$ cat src/rtl/mem_arbiter_if.sv
// Request/response bus between the IF/MEM pipeline stages, the arbiter and the SRAM pads.
// The slave modport is the arbiter; the master modport is the pipeline plus SRAM side.
interface mem_arbiter_if;
  logic        if_req;
  logic [31:0] if_addr;
  logic [31:0] if_rdata;
  logic        if_valid;
  logic        mem_req;
  logic        mem_we;
  logic [31:0] mem_addr;
  logic [31:0] mem_wdata;
  logic [3:0]  mem_sel;
  logic [31:0] mem_rdata;
  logic        mem_valid;
  logic        stall_if;
  logic        stall_mem;
  logic [19:0] sram_addr;
  logic [31:0] sram_wdata;
  logic        sram_wdata_oe;
  logic [31:0] sram_rdata;
  logic        sram_ce_n;
  logic        sram_oe_n;
  logic        sram_we_n;
  logic [3:0]  sram_be_n;

  modport slave (
    input  if_req, if_addr, mem_req, mem_we, mem_addr, mem_wdata, mem_sel, sram_rdata,
    output if_rdata, if_valid, mem_rdata, mem_valid, stall_if, stall_mem,
           sram_addr, sram_wdata, sram_wdata_oe, sram_ce_n, sram_oe_n, sram_we_n, sram_be_n
  );

  modport master (
    output if_req, if_addr, mem_req, mem_we, mem_addr, mem_wdata, mem_sel, sram_rdata,
    input  if_rdata, if_valid, mem_rdata, mem_valid, stall_if, stall_mem,
           sram_addr, sram_wdata, sram_wdata_oe, sram_ce_n, sram_oe_n, sram_we_n, sram_be_n
  );
endinterface

$ cat src/rtl/mem_arbiter.sv
// Single-port asynchronous SRAM arbiter: MEM stage has fixed priority over instruction fetch.
// Strobes are registered from the next state so pads change cleanly on clock edges.
module mem_arbiter #(
  parameter int unsigned RD_WAIT  = 1,
  parameter int unsigned WR_PULSE = 1
) (
  input logic          clk,
  input logic          rst,
  mem_arbiter_if.slave bus
);
  localparam int unsigned CNT_W  = 4;
  localparam int unsigned AW     = 20;
  localparam int unsigned DW     = 32;
  localparam int unsigned SEL_W  = 4;

  typedef enum logic [2:0] {IDLE, READ, WSETUP, WPULSE, WHOLD, RESP} state_t;

  state_t             state_q, state_d;
  logic               owner_q, owner_d;   // 1 = MEM owns the SRAM, 0 = IF
  logic [CNT_W-1:0]   cnt_q, cnt_d;
  logic [AW-1:0]      addr_q, addr_d;
  logic [DW-1:0]      wdata_q, wdata_d;
  logic [SEL_W-1:0]   sel_q, sel_d;
  logic               ce_n_q, oe_n_q, we_n_q, woe_q;
  logic               ce_n_d, oe_n_d, we_n_d, woe_d;
  logic [SEL_W-1:0]   be_n_q, be_n_d;
  logic [DW-1:0]      if_rdata_q, mem_rdata_q;
  logic               if_valid_q, mem_valid_q;
  logic               if_valid_d, mem_valid_d;
  logic               capture_c;

  // Last wait cycle of a read: sample the pad into the owner's data register
  assign capture_c = (state_q == READ) && (cnt_q == '0);

  // Next-state, grant latching and next values of the registered strobes
  always_comb begin
    state_d = state_q;
    owner_d = owner_q;
    cnt_d   = cnt_q;
    addr_d  = addr_q;
    wdata_d = wdata_q;
    sel_d   = sel_q;
    unique case (state_q)
      IDLE: begin
        if (bus.mem_req) begin
          owner_d = 1'b1;
          addr_d  = bus.mem_addr[21:2];
          wdata_d = bus.mem_wdata;
          sel_d   = bus.mem_sel;
          if (bus.mem_we) begin
            state_d = WSETUP;
          end else begin
            state_d = READ;
            cnt_d   = CNT_W'(RD_WAIT - 1);
          end
        end else if (bus.if_req) begin
          owner_d = 1'b0;
          addr_d  = bus.if_addr[21:2];
          state_d = READ;
          cnt_d   = CNT_W'(RD_WAIT - 1);
        end
      end
      READ: begin
        if (cnt_q == '0) state_d = RESP;
        else             cnt_d   = cnt_q - CNT_W'(1);
      end
      WSETUP: begin
        state_d = WPULSE;
        cnt_d   = CNT_W'(WR_PULSE - 1);
      end
      WPULSE: begin
        if (cnt_q == '0) state_d = WHOLD;
        else             cnt_d   = cnt_q - CNT_W'(1);
      end
      WHOLD:   state_d = RESP;
      RESP:    state_d = IDLE;
      default: state_d = IDLE;
    endcase

    ce_n_d      = !(state_d inside {READ, WSETUP, WPULSE, WHOLD});
    oe_n_d      = (state_d != READ);
    we_n_d      = (state_d != WPULSE);
    woe_d       = (state_d inside {WSETUP, WPULSE, WHOLD});
    if_valid_d  = (state_d == RESP) && !owner_d;
    mem_valid_d = (state_d == RESP) && owner_d;
    if (state_d == READ)  be_n_d = '0;
    else if (woe_d)       be_n_d = ~sel_d;
    else                  be_n_d = '1;
  end

  always_ff @(posedge clk) begin
    if (rst) begin
      state_q     <= IDLE;
      owner_q     <= 1'b0;
      cnt_q       <= '0;
      addr_q      <= '0;
      wdata_q     <= '0;
      sel_q       <= '0;
      ce_n_q      <= 1'b1;
      oe_n_q      <= 1'b1;
      we_n_q      <= 1'b1;
      woe_q       <= 1'b0;
      be_n_q      <= '1;
      if_rdata_q  <= '0;
      mem_rdata_q <= '0;
      if_valid_q  <= 1'b0;
      mem_valid_q <= 1'b0;
    end else begin
      state_q     <= state_d;
      owner_q     <= owner_d;
      cnt_q       <= cnt_d;
      addr_q      <= addr_d;
      wdata_q     <= wdata_d;
      sel_q       <= sel_d;
      ce_n_q      <= ce_n_d;
      oe_n_q      <= oe_n_d;
      we_n_q      <= we_n_d;
      woe_q       <= woe_d;
      be_n_q      <= be_n_d;
      if_valid_q  <= if_valid_d;
      mem_valid_q <= mem_valid_d;
      if (capture_c && owner_q)  mem_rdata_q <= bus.sram_rdata;
      if (capture_c && !owner_q) if_rdata_q  <= bus.sram_rdata;
    end
  end

  assign bus.sram_addr     = addr_q;
  assign bus.sram_wdata    = wdata_q;
  assign bus.sram_wdata_oe = woe_q;
  assign bus.sram_ce_n     = ce_n_q;
  assign bus.sram_oe_n     = oe_n_q;
  assign bus.sram_we_n     = we_n_q;
  assign bus.sram_be_n     = be_n_q;
  assign bus.if_rdata      = if_rdata_q;
  assign bus.mem_rdata     = mem_rdata_q;
  assign bus.if_valid      = if_valid_q;
  assign bus.mem_valid     = mem_valid_q;

  // Stalls release in the same cycle the registered valid pulse appears
  assign bus.stall_if  = bus.if_req  & ~if_valid_q;
  assign bus.stall_mem = bus.mem_req & ~mem_valid_q;
endmodule

$ cat src/flat_wrapper.sv
// flat-port wrapper written by rule: the top's interface ports become plain ports
module mem_arbiter_flat 
#(
  parameter int unsigned RD_WAIT  = 1,
  parameter int unsigned WR_PULSE = 1
)
  (clk, rst, bus_if_req, bus_if_addr, bus_mem_req, bus_mem_we, bus_mem_addr, bus_mem_wdata, bus_mem_sel, bus_sram_rdata, bus_if_rdata, bus_if_valid, bus_mem_rdata, bus_mem_valid, bus_stall_if, bus_stall_mem, bus_sram_addr, bus_sram_wdata, bus_sram_wdata_oe, bus_sram_ce_n, bus_sram_oe_n, bus_sram_we_n, bus_sram_be_n);
  mem_arbiter_if bus_i ();
  input logic clk;
  input logic rst;
  input wire logic [$bits(bus_i.if_req)-1:0] bus_if_req;
  input wire logic [$bits(bus_i.if_addr)-1:0] bus_if_addr;
  input wire logic [$bits(bus_i.mem_req)-1:0] bus_mem_req;
  input wire logic [$bits(bus_i.mem_we)-1:0] bus_mem_we;
  input wire logic [$bits(bus_i.mem_addr)-1:0] bus_mem_addr;
  input wire logic [$bits(bus_i.mem_wdata)-1:0] bus_mem_wdata;
  input wire logic [$bits(bus_i.mem_sel)-1:0] bus_mem_sel;
  input wire logic [$bits(bus_i.sram_rdata)-1:0] bus_sram_rdata;
  output wire logic [$bits(bus_i.if_rdata)-1:0] bus_if_rdata;
  output wire logic [$bits(bus_i.if_valid)-1:0] bus_if_valid;
  output wire logic [$bits(bus_i.mem_rdata)-1:0] bus_mem_rdata;
  output wire logic [$bits(bus_i.mem_valid)-1:0] bus_mem_valid;
  output wire logic [$bits(bus_i.stall_if)-1:0] bus_stall_if;
  output wire logic [$bits(bus_i.stall_mem)-1:0] bus_stall_mem;
  output wire logic [$bits(bus_i.sram_addr)-1:0] bus_sram_addr;
  output wire logic [$bits(bus_i.sram_wdata)-1:0] bus_sram_wdata;
  output wire logic [$bits(bus_i.sram_wdata_oe)-1:0] bus_sram_wdata_oe;
  output wire logic [$bits(bus_i.sram_ce_n)-1:0] bus_sram_ce_n;
  output wire logic [$bits(bus_i.sram_oe_n)-1:0] bus_sram_oe_n;
  output wire logic [$bits(bus_i.sram_we_n)-1:0] bus_sram_we_n;
  output wire logic [$bits(bus_i.sram_be_n)-1:0] bus_sram_be_n;
  assign bus_i.if_req = bus_if_req;
  assign bus_i.if_addr = bus_if_addr;
  assign bus_i.mem_req = bus_mem_req;
  assign bus_i.mem_we = bus_mem_we;
  assign bus_i.mem_addr = bus_mem_addr;
  assign bus_i.mem_wdata = bus_mem_wdata;
  assign bus_i.mem_sel = bus_mem_sel;
  assign bus_i.sram_rdata = bus_sram_rdata;
  assign bus_if_rdata = bus_i.if_rdata;
  assign bus_if_valid = bus_i.if_valid;
  assign bus_mem_rdata = bus_i.mem_rdata;
  assign bus_mem_valid = bus_i.mem_valid;
  assign bus_stall_if = bus_i.stall_if;
  assign bus_stall_mem = bus_i.stall_mem;
  assign bus_sram_addr = bus_i.sram_addr;
  assign bus_sram_wdata = bus_i.sram_wdata;
  assign bus_sram_wdata_oe = bus_i.sram_wdata_oe;
  assign bus_sram_ce_n = bus_i.sram_ce_n;
  assign bus_sram_oe_n = bus_i.sram_oe_n;
  assign bus_sram_we_n = bus_i.sram_we_n;
  assign bus_sram_be_n = bus_i.sram_be_n;
  mem_arbiter #(.RD_WAIT(RD_WAIT), .WR_PULSE(WR_PULSE)) u_core (.clk(clk), .rst(rst), .bus(bus_i));
endmodule
$ cat config.mk
export PLATFORM = ihp-sg13g2
export DESIGN_NAME = mem_arbiter_flat
export DESIGN_NICKNAME = d
export VERILOG_FILES = /design/src/rtl/mem_arbiter_if.sv /design/src/rtl/mem_arbiter.sv /design/src/flat_wrapper.sv
export SDC_FILE = /design/constraint.sdc
export NUM_CORES = 1
export LEC_CHECK = 0
export BUFFER_PORTS_ARGS = -buffer_cell sg13g2_buf_2
export CORE_MARGIN = 20
export CORE_UTILIZATION = 54
export DETAILED_ROUTE_END_ITERATION = 10
export PLACE_DENSITY = 0.9
export SYNTH_ARGS = -nofsm -noshare
export SYNTH_HDL_FRONTEND = slang
export SYNTH_SLANG_ARGS = --single-unit
$ cat constraint.sdc
create_clock -name clk -period 1.61 [get_ports clk]
set_input_delay 0.322 -clock clk [delete_from_list [all_inputs] [get_ports clk]]
set_output_delay 0.322 -clock clk [all_outputs]
set_load 0.05 [all_outputs]
==> run_results.csv <==
group,metric,value,unit
sta,fin_crit_sh,0.911,
synthesis,synthMuxAreaShare,0.0388,
global_routing,grt_pass1_wl,42600,um
layout,layout_common_cells,"buf_2 (245), nand2_1 (198), dfrbpq_1 (138), tiehi (138), a21oi_1 (109)",
critical_path,criticalPathCategory,"reg2reg",
global_routing,antenna_found_initial,0,
sta,drv_fanout,1,
route,wl_metal2,15800,um
synthesis,ys_ff_latch,138,
floorplanning,taps,0,
floorplanning,die_y,185,um
layout,diodes,0,
sta,setup_viol,0,
synthesis,yosysTopAreaCell,"dfrbpq_1",
floorplanning,die_w,185,um
layout,nNetsFinal,1221,
synthesis,synth_area_leaders,"dfrbpq_1 (59%), nand2_1 (13%), a21oi_1 (8.7%)",
global_routing,overflow,0,
synthesis,synth-xor-area-share,0,
critical_path,reg2reg_depth,6,
critical_path,cp-start-kind,"flip-flop",
sta,fin_skew,0.00910,ns
synthesis,synth_ff_type,"dfrbpq_1",
layout,area_growth,39.5,%
sta,finalCriticalPeriod,1.47,ns
route,route.metal4.wl,1240,um
outcome,status,"finished with violations",
sta,maxSlewHeadroom,0.835,
global_routing,gr-usage-all-layers,0.112,
clock_network,clk_transition_reported_paths,0.03,ns
route,via_per_inst,5.32,
synthesis,synth-simple-area-share,0.208,
floorplanning,dieArea,34400,um^2
clock_network,tritoncts,"built",
route,dr.first_iter.drc_count,387,
synthesis,synth.top_cell.area_share,0.592,
synthesis,syn_area,11400,um^2
synthesis,synth_compound_area_frac,0.0952,
sta,tightestPinTransition,0.413,ns
route,ant_nets,0,
floorplanning,core-area,20300,um^2
floorplanning,start_util,0.563,
critical_path,cp.required,1.83,ns
route,drc,0,
sta,fmax,682,MHz
route,wl_metal3,11900,um
layout,seq_area,6760,um^2
critical_path,crit_path_start,"u_core.state_q[0]",
critical_path,critical_path_depth,6,
route,vias,5810,
power,p_per_area,694,nW/um^2
layout,multiInputGateArea,3900,um^2
sta,slew_viol_final,0,
clock_network,postCtsSetupBuffers,0,
global_routing,grt_max_degree,17,
synthesis,synth_cell_types,32,
sta,setup_tns,0,ns
synthesis,yosysSeqAreaShare,0.592,
route,wire_per_inst,26.5,um
outcome,violations,"fanout limit",
synthesis,syn_avg_cell_area,17.8,um^2
clock_network,cts_buffers,49,
layout,drive_gt1_frac,0.283,
clock_network,clk_path_buf_depth,3,
critical_path,critPathMaxFanout,8,
global_routing,grt_pass1_vias,5824,
power,max-vdd-ir-drop,12.7,mV
floorplanning,rows,37,
sta,rsz0062_at_grt,"false",
route,first_pass_iters,4,
clock_network,cts_sinks,138,
sta,worst_hold_slack,0.129,ns
placement,pre_cts_ws,0.214,ns
synthesis,syn_inst,640,
layout,utilization,0.786,
critical_path,crit_chain,"nor2b_2 -> and4_2 -> buf_1 -> buf_1 -> nand2_1 -> a21oi_1",
worst_hold_path,holdPathStages,3,
placement,port_buffers,240,
critical_path,crit_path_end_kind,"flip-flop",
clock_network,cts_root_buffer,"buf_8",
critical_path,crit_arrival,1.69,ns
route,routed_wl,28900,um
clock_network,clkLatencyLatePin,0.37,ns
clock_network,hold_buffers,0,
placement,hpwl,21400,um
worst_hold_path,min_path_type,"in2reg",
synthesis,synth_comb_area_leader,"simple AND/OR/NAND/NOR gates",
critical_path,cp_slowest_cell,"and4_2",
power,p_total,11000,uW
critical_path,timing.rr.start,"u_core.state_q[0]",
floorplanning,ioPinCount,265,
critical_path,crit_buf_inv,2,
layout,final_common_cell,"buf_2",
power,leakage,0.394,uW
sta,hold_viol,0,
clock_network,h-tree-depth,5,
synthesis,synth.yosys.warnings,1,
sta,worst_slack,0.144,ns
critical_path,cp_common_cell,"buf_1",
worst_hold_path,hold_path.startpoint,"bus_mem_wdata[16]",
job,drv_cap,0,
critical_path,r2r_slack,0.14,ns
placement,gp_congestion,0.570,
critical_path,cpPeakStageDelay,0.30,ns
critical_path,path_delay_family,"simple AND/OR/NAND/NOR gates",
layout,fill_cells,802,
## cells in the mapped netlist (4+ instances only)
cell type / instances
a21oi_1: 109
a221oi_1: 4
and2_1: 4
buf_1: 20
buf_2: 8
buf_4: 7
buf_8: 15
dfrbpq_1: 138
inv_1: 6
mux2_1: 20
mux2_2: 4
nand2_1: 198
nor2_1: 51
nor2b_1: 4
nor2b_2: 5
nor3_1: 21
## logic make-up (layout without fill, tap and decap cells)
| group | Yosys count | count (layout) |
|---|---|---|
| AOI/OAI and AO/OA | 117 | 117 |
| buffers and inverters | 57 | 372 |
| DFF | 138 | 138 |
| muxes | 24 | 24 |
| other | 1 | 138 |
| and+or+nand+nor | 303 | 303 |
## state kept, by name, indices dropped and copies added (netlist names)
name                      cells
u_core.bus.if_valid           1
u_core.bus.sram_ce_n          1
u_core.bus.sram_addr         20
u_core.bus.sram_be_n          4
u_core.bus.mem_rdata         32
u_core.bus.sram_we_n          1
u_core.bus.mem_valid          1
u_core.bus.sram_wdata        32
u_core.bus.sram_oe_n          1
u_core.sel_q                  4
u_core.owner_q                1
u_core.cnt_q                  4
u_core.bus.sram_wdata_oe      1
u_core.state_q                3
u_core.bus.if_rdata          32
## final cells by class
class / instances / share of cell area
Timing Repair Buffer: 307 / 0.168
Multi-Input combinational cell: 444 / 0.245
Clock inverter: 10 / 0.00342
Sequential cell: 138 / 0.424
Clock buffer: 49 / 0.0944
Inverter: 6 / 0.00205
Tie cell: 138 / 0.0629
## what timing repair did
item,in CTS,in global routing
endpoints found under the hold margin,0,0
setup endpoints to repair,0,1
gates resized for setup,0,1
## worst min-delay path: cells and delay by family
kind                   cells  cell delay (ns)
AOI/OAI and AO/OA          1             0.05
buffers and inverters      1             0.06
and+or+nand+nor            1             0.03
## per-stage QoR
stage	std cells	area, um^2
after floorplan	777	12400
after global placement	1033	14400
after detailed placement	1033	14400
after CTS	1092	15900
after global routing	1092	15900
final	1092	15900
## report_power, final
| group | internal, uW | switching (uW) |
|---|---|---|
| Clock | 2960 | 1250 |
| Sequential | 5080 | 116 |
| Combinational | 505 | 1140 |
| Total | 8540 | 2510 |
## final timing paths
check	end
worst min-delay path	u_core.bus.sram_wdata[16]
worst min register to register	u_core.bus.sram_wdata[6]
worst max-delay path	u_core.bus.mem_rdata[9]
worst max register to register	u_core.bus.mem_rdata[9]
## layer usage
layer   part of all wire  global-route usage  vias up
Metal3              0.41               0.161      208
Metal4             0.043             0.00540        5
Metal2              0.55               0.297     2621
Metal1                 -                   -     2976
Metal5           0.00073                   0        -
Note: power is estimated with default switching activity, not from simulation.
